## src/rtl/muldiv_unit.sv

```systemverilog
// ----------------------------------------------------------------------------
// muldiv_unit
//   Multi-cycle RV32M execute unit living beside the single-cycle ALU in EX.
//   Multiplies by shift-add and divides by restoring division, both on operand
//   magnitudes, one bit per cycle. Every operation (special cases included)
//   takes exactly XLEN busy cycles followed by a one-cycle done pulse.
//
// Ports
//   clk    in   1     clock, rising edge
//   rst_n  in   1     asynchronous active-low reset
//   src_a  in   XLEN  operand A (multiplicand / dividend)
//   src_b  in   XLEN  operand B (multiplier / divisor)
//   op     in   3     M-extension funct3: MUL MULH MULHSU MULHU DIV DIVU REM REMU
//   start  in   1     request, sampled only while not busy
//   kill   in   1     synchronous flush of the operation in flight
//   busy   out  1     operation in progress (pipeline stalls on it)
//   done   out  1     one-cycle pulse, res valid in the same cycle
//   res    out  XLEN  result, held until the next completed operation
// ----------------------------------------------------------------------------
module muldiv_unit #(
   parameter int XLEN = 32
) (
   input  logic            clk,
   input  logic            rst_n,
   input  logic [XLEN-1:0] src_a,
   input  logic [XLEN-1:0] src_b,
   input  logic [2:0]      op,
   input  logic            start,
   input  logic            kill,
   output logic            busy,
   output logic            done,
   output logic [XLEN-1:0] res
);

   localparam int CW = $clog2(XLEN);

   typedef enum logic [1:0] {
      ST_IDLE = 2'd0,
      ST_BUSY = 2'd1,
      ST_DONE = 2'd2
   } state_t;

   typedef enum logic [2:0] {
      OP_MUL    = 3'd0,
      OP_MULH   = 3'd1,
      OP_MULHSU = 3'd2,
      OP_MULHU  = 3'd3,
      OP_DIV    = 3'd4,
      OP_DIVU   = 3'd5,
      OP_REM    = 3'd6,
      OP_REMU   = 3'd7
   } op_t;

   state_t            state_q, state_d;
   op_t               op_q;
   logic [CW-1:0]     count_q;
   logic [XLEN-1:0]   a_mag_q, b_mag_q;
   logic              neg_q;
   // Multiply: {high, low} product, low half starts as the multiplier.
   // Divide:   {remainder, quotient}, quotient half starts as the dividend.
   logic [2*XLEN-1:0] prod_q, prod_nxt;

   logic              accept, last_iter;

   // ---------------------------------------------------------------------
   // Operand conditioning at accept time
   // ---------------------------------------------------------------------
   op_t             op_in;
   logic            a_signed, b_signed, sign_a, sign_b, neg_in;
   logic [XLEN-1:0] a_mag_in, b_mag_in;

   // NOTE: every variable driven here gets a default first, so no path can
   // leave it unassigned and infer a latch.
   always_comb begin
      op_in    = op_t'(op);
      a_signed = 1'b0;
      b_signed = 1'b0;
      case (op_in)
         OP_MUL, OP_MULH, OP_DIV, OP_REM: begin
            a_signed = 1'b1;
            b_signed = 1'b1;
         end
         OP_MULHSU: a_signed = 1'b1;
         default: ;
      endcase
      sign_a   = a_signed & src_a[XLEN-1];
      sign_b   = b_signed & src_b[XLEN-1];
      a_mag_in = sign_a ? -src_a : src_a;
      b_mag_in = sign_b ? -src_b : src_b;
      if (!op[2])
         neg_in = sign_a ^ sign_b;                            // product sign
      else if (op[1])
         neg_in = sign_a;                                     // remainder follows dividend
      else
         neg_in = (sign_a ^ sign_b) & (src_b != '0);          // x/0 must stay all ones
   end

   // ---------------------------------------------------------------------
   // One iteration of the datapath
   // ---------------------------------------------------------------------
   logic [XLEN-1:0] prod_hi, prod_lo, div_sub;
   logic [XLEN:0]   add_sum, div_shift;
   logic            div_ge, is_div;

   always_comb begin
      is_div    = op_q[2];
      prod_hi   = prod_q[2*XLEN-1:XLEN];
      prod_lo   = prod_q[XLEN-1:0];
      // Shift-add: conditionally add the multiplicand to the high half, then
      // shift the whole product right, keeping the carry.
      add_sum   = {1'b0, prod_hi} + (prod_lo[0] ? {1'b0, a_mag_q} : '0);
      // Restoring step: bring in the next dividend bit, trial-subtract.
      div_shift = {prod_hi, prod_lo[XLEN-1]};
      div_ge    = div_shift >= {1'b0, b_mag_q};
      div_sub   = div_shift[XLEN-1:0] - b_mag_q;
      if (is_div)
         prod_nxt = div_ge ? {div_sub, prod_lo[XLEN-2:0], 1'b1}
                           : {div_shift[XLEN-1:0], prod_lo[XLEN-2:0], 1'b0};
      else
         prod_nxt = {add_sum, prod_lo[XLEN-1:1]};
   end

   // Sign fix-up applied to the value produced by the final iteration.
   logic [2*XLEN-1:0] mul_fix;
   logic [XLEN-1:0]   div_pick, div_fix, res_nxt;

   always_comb begin
      mul_fix  = neg_q ? -prod_nxt : prod_nxt;
      div_pick = op_q[1] ? prod_nxt[2*XLEN-1:XLEN] : prod_nxt[XLEN-1:0];
      div_fix  = neg_q ? -div_pick : div_pick;
      case (op_q)
         OP_MUL:                       res_nxt = mul_fix[XLEN-1:0];
         OP_MULH, OP_MULHSU, OP_MULHU: res_nxt = mul_fix[2*XLEN-1:XLEN];
         default:                      res_nxt = div_fix;
      endcase
   end

   // ---------------------------------------------------------------------
   // Control FSM
   // ---------------------------------------------------------------------
   always_comb begin
      state_d   = state_q;
      accept    = 1'b0;
      last_iter = (count_q == CW'(XLEN - 1));
      busy      = (state_q == ST_BUSY);
      done      = (state_q == ST_DONE);
      case (state_q)
         ST_BUSY: begin
            if (kill)
               state_d = ST_IDLE;
            else if (last_iter)
               state_d = ST_DONE;
         end
         default: begin                                       // IDLE and DONE
            accept  = start & ~kill;
            state_d = accept ? ST_BUSY : ST_IDLE;
         end
      endcase
   end

   // NOTE: sequential state uses non-blocking assignments so every register
   // sees the pre-edge values of the others, independent of statement order.
   always_ff @(posedge clk or negedge rst_n) begin
      if (!rst_n)
         state_q <= ST_IDLE;
      else
         state_q <= state_d;
   end

   // NOTE: all datapath registers are reset (there is no array storage here),
   // so an operation interrupted by reset leaves nothing behind.
   always_ff @(posedge clk or negedge rst_n) begin
      if (!rst_n) begin
         op_q    <= OP_MUL;
         a_mag_q <= '0;
         b_mag_q <= '0;
         neg_q   <= 1'b0;
         count_q <= '0;
         prod_q  <= '0;
         res     <= '0;
      end else if (accept) begin
         op_q    <= op_in;
         a_mag_q <= a_mag_in;
         b_mag_q <= b_mag_in;
         neg_q   <= neg_in;
         count_q <= '0;
         prod_q  <= op[2] ? {{XLEN{1'b0}}, a_mag_in} : {{XLEN{1'b0}}, b_mag_in};
      end else if (state_q == ST_BUSY && !kill) begin
         prod_q  <= prod_nxt;
         count_q <= count_q + CW'(1);
         if (last_iter)
            res <= res_nxt;
      end
   end

endmodule

```

## config.mk

```make
export PLATFORM = asap7
export DESIGN_NAME = muldiv_unit
export DESIGN_NICKNAME = d
export VERILOG_FILES = /design/src/rtl/muldiv_unit.sv
export SDC_FILE = /design/constraint.sdc
export NUM_CORES = 1
export LEC_CHECK = 0
export ABC_AREA = 1
export BUFFER_PORTS_ARGS = -buffer_cell BUFx2_ASAP7_75t_R
export CAP_MARGIN = 5
export CORE_MARGIN = 1
export CORE_UTILIZATION = 35
export CORNER = BC
export CTS_BUF_LIST = BUFx4_ASAP7_75t_R BUFx8_ASAP7_75t_R BUFx16f_ASAP7_75t_R
export DETAILED_ROUTE_END_ITERATION = 8
export PLACE_DENSITY = 0.6
export SLEW_MARGIN = 5
export SYNTH_ARGS = -nofsm -noshare
export SYNTH_HDL_FRONTEND = slang
export SYNTH_SLANG_ARGS = --single-unit
```

## constraint.sdc

```tcl
# times in ps, capacitances in fF
create_clock -name clk -period 470 [get_ports clk]
set_clock_uncertainty 5 [all_clocks]
set_input_delay 47 -clock clk [delete_from_list [all_inputs] [get_ports clk]]
set_output_delay 47 -clock clk [all_outputs]
set_load 5 [all_outputs]
```

==> results of run 1 <==
[registers in the layout (all words and copies together) (netlist names)]
signal   cells
state_q      2
prod_q      64
b_mag_q     32
count_q      5
res         32
a_mag_q     32
neg_q        1
op_q         3
[critical path, cell delays in order (launching register included)]
cell and delay [ps]:
DFFASRHQNx1 45, BUFx6f 20, BUFx12f 24, NOR2x1 22, XOR2x2 33, NAND2x1 20, INVx1 10, NAND2x1 14
NOR2x1 16, NAND3x1 14, NOR2x1 14, NOR3x1 12, OAI21x1 15, OAI21x1 23, NOR2x1 21, NAND2x1 21
NOR2x1 12, NAND2x1 10, NOR2x1 9, AOI21x1 13, OR2x2 22, AOI21x1 9, AOI21x1 9
[power by group]
group | internal, mW | switching [mW] | leakage [nW]
Clock | 0.371 | 0.275 | 6.73
Sequential | 0.639 | 0.171 | 19.0
Combinational | 2.19 | 3.61 | 190
Total | 3.20 | 4.06 | 216
[through the flow]
stage          cell area (um^2)  power (mW)  hold slack [ps]  utilization
5_1_grt                   366.4       7.470            4.885       0.3922
4_1_cts                   363.9       7.113           0.3275       0.3895
3_5_place_dp              354.4       6.450            34.71       0.3794
2_1_floorplan             337.1       5.508            25.10            -
3_3_place_gp              354.4       6.441            34.87       0.3794
6_report                  366.4       7.257            6.656       0.3922
[kinds of logic after synthesis]
family,after synthesis,synth area share
simple gates,1136,0.3188
flops,171,0.1966
fa+ha+maj,4,0.002034
buf+inv,607,0.09314
compound gates,910,0.3054
other cells,1,0.0001327
xor+xnor,172,0.08390
[cell usage in the layout (no fill, tap or decap), types with 15 or more instances in the layout]
cell type / instances
INVx1: 476
NOR2x1: 441
NAND2x1: 362
AOI21x1: 287
OAI21x1: 233
AO21x1: 197
DFFASRHQNx1: 171
TIEHIx1: 171
XOR2x2: 133
BUFx2: 120
AND2x2: 112
BUFx3: 108
OA21x2: 92
AND3x1: 74
AO32x1: 47
XNOR2x2: 34
NAND3x1: 27
OR2x2: 25
NOR3x1: 24
AOI22x1: 19
BUFx6f: 19
NOR2x2: 16
BUFx16f: 16
OR3x1: 15
[area by class of cell]
type                    instances  area, um^2  area share
well taps                     283       8.252     0.02252
multi-input cells            2222       234.9      0.6410
inverters                     489       21.58     0.05889
flip-flops and latches        171       64.82      0.1769
repair buffers                249       21.35     0.05825
tie cells                     171       7.480     0.02041
clock inverters                12       2.289    0.006247
clock buffers                  20       5.759     0.01572
[what timing repair did]
action / CTS / global route
pin swaps: 0 / 10
endpoints found under the setup margin: 4 / 16
hold buffers: 17 / 0
endpoints found under the hold margin: 40 / 0
resized for setup: 1 / 16
setup buffers: 1 / 19
cloned: 0 / 0
[layer usage]
metal	wire length, um	share of wire
M6	0	0
M4	1182	0.11
M5	260	0.025
M2	3991	0.38
M7	0	0
M3	4997	0.48
[synthesized netlist by cell type (all sizes together)]
library cell / number
BUF: 118
OR3: 15
NOR3: 25
AOI22: 19
OA22: 4
MAJ: 2
OR4: 8
INV: 489
AND2: 114
XNOR2: 38
OAI21: 233
OR5: 3
AO22: 1
OA21: 92
FA: 2
NAND2: 376
AND5: 4
OR2: 26
AND4: 5
NOR2: 457
OAI22: 4
AOI221: 3
AO21: 198
DFFASRHQN: 171
AND3: 75
AO221: 14
TIEHI: 1
AOI211: 3
XOR2: 134
AO32: 47
OA211: 5
NAND3: 28
AOI21: 287
[final timing paths]
| check | from | end | slack (ps) | cells after the start |
|---|---|---|---|---|
| worst max-delay path | prod_q[0] | res[27] | 6 | 22 |
| worst min-delay path | src_b[0] | b_mag_q[0] | 7 | 3 |
| worst max register to register | prod_q[0] | res[27] | 6 | 22 |
| worst min register to register | res[2] | res[2] | 35 | 1 |
| max in group asynchronous | rst_n | a_mag_q[31] | 345 | 4 |
| min in group asynchronous | rst_n | res[23] | 8 | 3 |
==> metrics.yaml, run 1 <==
status:
  status: "completed"
cells_and_area:
  drive_gt1_frac: 0.2214
  layout.nets: 3394
  stdcell_count: 3617
  num-fill-cells: 4964
  area_growth_pct: 11.15
  antenna_cells: 0
synth:
  syn_inst: 3001
  yosysWarnings: 1
  syn_area_per_cell_um2: 0.1099
  synth_area_leaders: "DFFASRHQNx1 20%, NOR2x1 12%, AOI21x1 10%"
  synth-seq-area-share: 0.1966
  synth_area_um2: 329.7
  yosysTopAreaCellShare: 0.1966
  yosysTopAreaCell: "DFFASRHQNx1"
  ys_types: 46
  synth-seq-cells: 171
detailed_routing:
  detail_route.wl_per_cell_um: 2.884
  drc: 0
  first_pass_iters: 4
  wl_um: 10430
  initialDrtViolationCount: 599
  detail-route-antenna-nets: 0
  vias_per_cell: 7.634
  dr_total_vias: 27612
worst_hold_path:
  hp-class: "input port to register"
setup_path:
  end_kind: "register"
  worst_setup_path_start_kind: "register"
  critPathMaxFanout: 21
  crit_arrival_ps: 504
  critical_path_class: "register to register"
  crit_required_ps: 509
clocking:
  insertion_delay_ps: 68
  cts_root_buf: "BUFx8"
  clkSinkCount: 171
  clk_pin_slew_ps: 12
  cts_buffer_depth: 2
  htree_num_levels: 4
  cts_tree: "built"
  cts_buffers: 17
grt:
  grt_pass1_vias: 23375
  busiest_layer: "M2"
  overflow: 0
  grt_max_degree: 63
  grt_pass1_wl_um: 14870
  grt_usage: 0.1155
  use_m3: 0.2303
  m2_usage: 0.2763
  use_m4: 0.03417
job:
  max_cap_viol_count: 0
floorplan:
  start_util: 0.3529
  boundaryPins: 105
  coreArea_um2: 934.2
  die-area_um2: 1069
  die_h_um: 32.69
  die_width_um: 32.69
  row_count: 113
place:
  numPortBuffers: 104
  gp_congestion: 0.6566
  pre_cts_ws_ps: 7.884
  placedCellCount: 3548
  dp_hpwl_um: 8751
timing:
  setup_viol: 0
  finalSetupTns_ps: 0
  layout_min_cycle_time_ps: 464.2
  finalWorstSetupSlack_ps: 5.807
  slew_viol_final: 0
  maxSlewHeadroom: 0.3558
  fmax_mhz: 2154
  finalHoldViolCount: 0
  min_period_over_period: 0.9876
  tightest_slew_ps: 206.1
power_and_ir_drop:
  power.density_nw_per_um2: 19810
  ir_drop_mv: 6.090
  leakage_nw: 215.5
Power figures use the tool's default switching activity.
==> run 2: changes to the inputs <==
--- a/config.mk
+++ b/config.mk
@@ -8,7 +8,7 @@
 export ABC_AREA = 1
 export BUFFER_PORTS_ARGS = -buffer_cell BUFx2_ASAP7_75t_R
 export CAP_MARGIN = 5
-export CORE_MARGIN = 1
+export CORE_MARGIN = 0.5
 export CORE_UTILIZATION = 35
 export CORNER = BC
 export CTS_BUF_LIST = BUFx4_ASAP7_75t_R BUFx8_ASAP7_75t_R BUFx16f_ASAP7_75t_R
==> constraint.sdc (replaced) <==
# times in ps, capacitances in fF
create_clock -name clk -period 470 [get_ports clk]
set_clock_uncertainty 5 [all_clocks]
set_input_delay 23.5 -clock clk [delete_from_list [all_inputs] [get_ports clk]]
set_output_delay 23.5 -clock clk [all_outputs]
set_load 5 [all_outputs]
==> run 2 against run 1 <==
Against the previous run:
- final area rose by 2.9%
- total power rose by 1.6%
- routed wire length rose by 0.91%
- cell count rose by 3.8%
- sequential power rose by 1%
- register-to-register slack barely moved
- critical path type unchanged
- flip-flop and latch count did not move
- clock power fell by 3.6%
- sequential share of layout area fell by 0.49 points
- first-iteration DRC count fell by 4.0%
- critical path depth fell by 1
- critical endpoint is now res[31]
- fmax rose by 0.17%
==> metrics.yaml, run 2 (synthesis results as in run 1) <==
place:
  numPortBuffers: 104  # unchanged
  dp_hpwl_um: 8710  # was 8751 um
  placedCellCount: 3549  # was 3,548
  post_dp_cell_area_um2: 354.2  # was 354.4 um^2
  gp_congestion: 0.6463  # was 0.6566
grt:
  grt_max_degree: 57  # was 63
  overflow: 0  # unchanged
  grt_pass1_wl_um: 14910  # was 14,870 um
  grt_usage: 0.1244  # was 0.1155
  grt_pass1_vias: 23688  # was 23,375
power_and_ir_drop:
  leakage_nw: 224.3  # was 215.5 nW
  ir_drop_mv: 8.738  # was 6.090 mV
  total_power_mw: 7.371  # was 7.257 mW
  power.density_nw_per_um2: 19550  # was 19,810 nW/um^2
clocking:
  cts_buffer_depth: 2  # unchanged
  clkSinkCount: 171  # unchanged
  clk_pin_slew_ps: 14  # was 12 ps
  cts_tree: "built"  # unchanged
  cts_buffers: 17  # unchanged
  cts_root_buf: "BUFx8"  # unchanged
  insertion_delay_ps: 66  # was 68 ps
  htree_num_levels: 4  # unchanged
cells_and_area:
  stdcell_count: 3754  # was 3,617
  top_register: "prod_q"  # unchanged
  layout.nets: 3532  # was 3,394
  design_area_um2: 377.0  # was 366.4 um^2
  mostFrequentLayoutCell: "INVx1"  # unchanged
  drive_gt1_frac: 0.2610  # was 0.2214
  largest_reg_flops: 64  # unchanged
  antenna_cells: 0  # unchanged
  layout_common_cells: "464 x INVx1, 431 x NOR2x1, 357 x NAND2x1"  # was 476 x INVx1, 441 x NOR2x1, 362 x NAND2x1
  area_growth_pct: 14.34  # was 11.15%
floorplan:
  coreArea_um2: 934.2  # unchanged
  die_width_um: 31.69  # was 32.69 um
  die_h_um: 31.69  # was 32.69 um
  boundaryPins: 105  # unchanged
  die-area_um2: 1004  # was 1069 um^2
  start_util: 0.3529  # unchanged
  row_count: 113  # unchanged
detailed_routing:
  detail_route.wl_per_cell_um: 2.804  # was 2.884 um
  drc: 0  # unchanged
  first_pass_iters: 4  # unchanged
  wl_um: 10530  # was 10,430 um
  initialDrtViolationCount: 575  # was 599
  detail-route-antenna-nets: 0  # unchanged
  vias_per_cell: 7.517  # was 7.634
  dr_total_vias: 28217  # was 27,612
timing:
  layout_min_cycle_time_ps: 463.4  # was 464.2 ps
  min_period_over_period: 0.9860  # was 0.9876
  tightest_slew_ps: 169.7  # was 206.1 ps
  rsz0062_at_grt: "false"
  finalHoldViolCount: 0  # unchanged
  maxSlewHeadroom: 0.4697  # was 0.3558
  setup_viol: 0  # unchanged
  finalSetupTns_ps: 0  # unchanged
  fmax_mhz: 2158  # was 2154 MHz
  slew_viol_final: 0  # unchanged
setup_path:
  crit_required_ps: 514  # was 509 ps
  worst_setup_path_start_kind: "register"  # unchanged
  critPathMaxFanout: 17  # was 21
  crit_arrival_ps: 507  # was 504 ps
  end_kind: "register"  # unchanged
  critical_path_class: "register to register"  # unchanged
status:
  status: "completed"  # unchanged
worst_hold_path:
  hp-class: "input port to register"  # unchanged
job:
  max_cap_viol_count: 0  # unchanged
[run 2: path summary, 6_finish.rpt]
kind	slack, ps	end	start	depth (start not counted)
max	7	res[31]	b_mag_q[31]	21
min	3	b_mag_q[8]	src_b[8]	4
max reg2reg	7	res[31]	b_mag_q[31]	21
min reg2reg	35	res[9]	res[9]	1
max in group asynchronous	346	a_mag_q[24]	rst_n	5
min in group asynchronous	15	count_q[2]	rst_n	4
[run 2: timing repair]
| action | in CTS | in global routing |
|---|---|---|
| setup endpoints to repair | 0 | 20 |
| hold buffers | 111 | 1 |
| endpoints found under the hold margin | 156 | 1 |
| resized for setup | 0 | 50 |
| setup buffers | 0 | 62 |
[run 2: worst max-delay path, stage by stage (launching register included)]
cell and delay (ps):
DFFASRHQNx1 53, INVx1 22, OAI21x1 13, NOR2x1 20, AND2x2 25, NAND2x1 9, OAI21x1 14, INVx1 13
NAND2x2 16, NOR2x2 13, BUFx6f 19, AOI21x1 15, AOI21x1 24, OAI21x1 27, NOR3x1 27, NAND2x1 24
OAI21x1 23, NAND2x2 23, INVx2 10, AOI21x1 10, OAI21x1 9, AOI21x1 10
[run 2: routing by layer]
layer | track usage | share of wire | up-vias | wire length, um
M4 | 0.03430 | 0.11 | 114 | 1178
M1 | - | - | 10403 | -
M6 | 0 | 0.00019 | 0 | 2
M2 | 0.3012 | 0.38 | 15819 | 4034
M7 | 0 | 0 | - | 0
M3 | 0.2540 | 0.49 | 1877 | 5183
M5 | 0.01385 | 0.012 | 4 | 128
[run 2: through the flow]
| stage | util | hold slack [ps] | setup WS [ps] |
|---|---|---|---|
| 3_3_place_gp | 0.3792 | 34.77 | 17.56 |
| 4_1_cts | 0.3954 | 0.004101 | 10.18 |
| 3_5_place_dp | 0.3792 | 34.61 | 12.54 |
| 6_report | 0.4035 | 2.932 | 6.575 |
| 2_1_floorplan | - | 1.597 | 31.28 |
| 5_1_grt | 0.4035 | 1.253 | 0.4955 |
[run 2: final cells by class]
type	instances	area (um^2)
clock buffer	19	5.511
clock inverter	12	1.531
fill	5035	557.2
inverter	489	21.75
multi-input combinational	2222	235.8
sequential	171	64.82
tap	283	8.252
tie	171	7.480
timing repair buffer	387	31.78
[run 2: where the power goes]
part | internal, mW | total [mW] | switching (mW) | leakage (nW)
combinational | 2.27 | 5.93 | 3.66 | 199
sequential | 0.640 | 0.822 | 0.182 | 19.0
clock | 0.354 | 0.624 | 0.270 | 6.36
total | 3.26 | 7.37 | 4.11 | 224
==> run 3: changes to the inputs <==
--- a/config.mk
+++ b/config.mk
@@ -14,6 +14,7 @@
 export CTS_BUF_LIST = BUFx4_ASAP7_75t_R BUFx8_ASAP7_75t_R BUFx16f_ASAP7_75t_R
 export DETAILED_ROUTE_END_ITERATION = 8
 export PLACE_DENSITY = 0.6
+export RECOVER_POWER = 50
 export SLEW_MARGIN = 5
 export SYNTH_ARGS = -nofsm -noshare
 export SYNTH_HDL_FRONTEND = slang
==> run 3 against run 2 <==
Against the previous run:
- global-route usage stayed put
- flip-flop and latch count stayed put
- total power hardly changed
- clock-buffer cell count stayed put
- cell count stayed put
- worst hold slack better by 0.078 ps
- clock power hardly changed
- largest cell class unchanged
==> metrics.yaml, run 3 (synthesis results as in run 1) <==
status:
  status: "completed"  # unchanged
floorplan:
  row_count: 113  # unchanged
  die_width_um: 31.69  # unchanged
  boundaryPins: 105  # unchanged
  coreArea_um2: 934.2  # unchanged
  die-area_um2: 1004  # unchanged
  die_h_um: 31.69  # unchanged
  start_util: 0.3529  # unchanged
power_and_ir_drop:
  p_sw_frac: 0.5578  # about the same
  seq_power_share: 0.112  # was 0.111
  internal-power_mw: 3.258  # was 3.259 mW
  ir_drop_mv: 8.769  # was 8.738 mV
  clockPowerShare: 0.085  # about the same
  comb_power_share: 0.804  # about the same
  leakage_nw: 224.2  # was 224.3 nW
  power.density_nw_per_um2: 19560  # was 19,550 nW/um^2
  p_switching_mw: 4.111  # was 4.112 mW
cells_and_area:
  final_core_util: 0.4034  # was 0.4035
  stdcell_count: 3754  # unchanged
  drive_gt1_frac: 0.2610  # unchanged
  largest_reg_flops: 64  # unchanged
  antenna_cells: 0  # unchanged
  mostFrequentLayoutCell: "INVx1"  # unchanged
  layout_common_cells: "464 x INVx1, 431 x NOR2x1, 357 x NAND2x1"  # unchanged
  layout.nets: 3532  # unchanged
  area_growth_pct: 14.30  # was 14.34%
  top_register: "prod_q"  # unchanged
timing:
  fmax_mhz: 2154  # was 2158 MHz
  min_period_over_period: 0.9878  # was 0.9860
  tightest_slew_ps: 195.1  # was 169.7 ps
  maxSlewHeadroom: 0.3903  # was 0.4697
  rsz0062_at_grt: "false"  # unchanged
  setup_viol: 0  # unchanged
  slew_viol_final: 0  # unchanged
  finalHoldViolCount: 0  # unchanged
  finalSetupTns_ps: 0  # unchanged
  layout_min_cycle_time_ps: 464.3  # was 463.4 ps
clocking:
  clkSinkCount: 171  # unchanged
  cts_buffers: 17  # unchanged
  clk_pin_slew_ps: 13  # was 14 ps
  insertion_delay_ps: 66  # about the same
  htree_num_levels: 4  # unchanged
  cts_buffer_depth: 2  # unchanged
  cts_tree: "built"  # unchanged
  cts_root_buf: "BUFx8"  # unchanged
setup_path:
  critPathMaxFanout: 17  # unchanged
  crit_required_ps: 514  # about the same
  crit_arrival_ps: 508  # was 507 ps
  end_kind: "register"  # unchanged
  critical_path_class: "register to register"  # unchanged
  worst_setup_path_start_kind: "register"  # unchanged
place:
  dp_hpwl_um: 8710  # unchanged
  gp_congestion: 0.6463  # unchanged
  numPortBuffers: 104  # unchanged
  placedCellCount: 3549  # unchanged
grt:
  grt_pass1_vias: 23688  # unchanged
  grt_max_degree: 57  # unchanged
  grt_usage: 0.1244  # unchanged
  overflow: 0  # unchanged
  grt_pass1_wl_um: 14910  # unchanged
detailed_routing:
  dr_total_vias: 28228  # was 28,217
  vias_per_cell: 7.519  # was 7.517
  first_pass_iters: 4  # unchanged
  initialDrtViolationCount: 541  # was 575
  drc: 0  # unchanged
  detail_route.wl_per_cell_um: 2.803  # was 2.804 um
  wl_m3_um: 5167  # was 5183 um
  detail-route-antenna-nets: 0  # unchanged
  wl_um: 10520  # was 10,530 um
  wirelength_m2_um: 4046  # was 4034 um
  dr_wl_m4_um: 1160  # was 1178 um
job:
  max_cap_viol_count: 0  # unchanged
worst_hold_path:
  hp-class: "input port to register"  # unchanged
==> run 3: metrics by stage <==
step	hold WS [ps]	worst slack (ps)	area (um^2)	power, mW
5_1_grt	1.253	0.4955	376.8	7.568
3_3_place_gp	34.77	17.56	354.2	6.410
4_1_cts	0.004101	10.18	369.3	7.075
3_5_place_dp	34.61	12.54	354.2	6.420
6_report	3.009	5.720	376.8	7.369
2_1_floorplan	1.597	31.28	337.1	5.508
==> run 3: power groups by stage <==
| stage | clock network, mW | registers [mW] | logic [mW] |
|---|---|---|---|
| finish | 0.624 | 0.822 | 5.92 |
| global route | 0.648 | 0.827 | 6.09 |
| CTS | 0.628 | 0.815 | 5.63 |
| detailed placement | 0 | 0.824 | 5.60 |
| global placement | 0 | 0.824 | 5.59 |
| floorplan | 0 | 0.782 | 4.73 |
==> run 3: final timing paths <==
kind | startpoint | endpoint | slack, ps | depth (start not counted)
max | b_mag_q[31] | res[31] | 6 | 21
min | src_a[8] | a_mag_q[8] | 3 | 5
max reg2reg | b_mag_q[31] | res[31] | 6 | 21
min reg2reg | res[9] | res[9] | 35 | 1
max in group asynchronous | rst_n | a_mag_q[24] | 293 | 5
min in group asynchronous | rst_n | state_q[1] | 20 | 4
==> run 3: routing by layer <==
metal / share of wire / up-vias / GRT usage
M1: - / 10403 / -
M2: 0.38 / 15802 / 0.3012
M3: 0.49 / 1898 / 0.2540
M4: 0.11 / 119 / 0.03430
M5: 0.013 / 6 / 0.01385
M6: 0.00076 / 0 / 0
M7: 0 / - / 0
==> run 3: cell type report <==
type / count / area, um^2
timing repair buffer: 387 / 31.65
tap: 283 / 8.252
fill: 5040 / 557.3
clock inverter: 12 / 1.531
clock buffer: 19 / 5.511
tie: 171 / 7.480
sequential: 171 / 64.82
multi-input combinational: 2222 / 235.8
inverter: 489 / 21.75
==> run 3: what timing repair did <==
item,in CTS,in global routing
hold buffers,111,1
setup buffers,0,62
endpoints found under the setup margin,0,20
gates resized for setup,0,50
endpoints found under the hold margin,156,1
==> run 3: worst max-delay path, stage by stage, from the launching register on <==
cell and delay [ps]:
DFFASRHQNx1 53, INVx1 22, OAI21x1 12, NOR2x1 20
AND2x2 25, NAND2x1 9, OAI21x1 14, INVx1 13
NAND2x2 16, NOR2x2 13, BUFx6f 19, NAND2x1 18
AOI21x1 24, AOI21x1 27, NOR3x1 28, NAND2x1 24
OAI21x1 23, NAND2x2 22, INVx2 10, AOI21x1 10
OAI21x1 9, AOI21x1 10
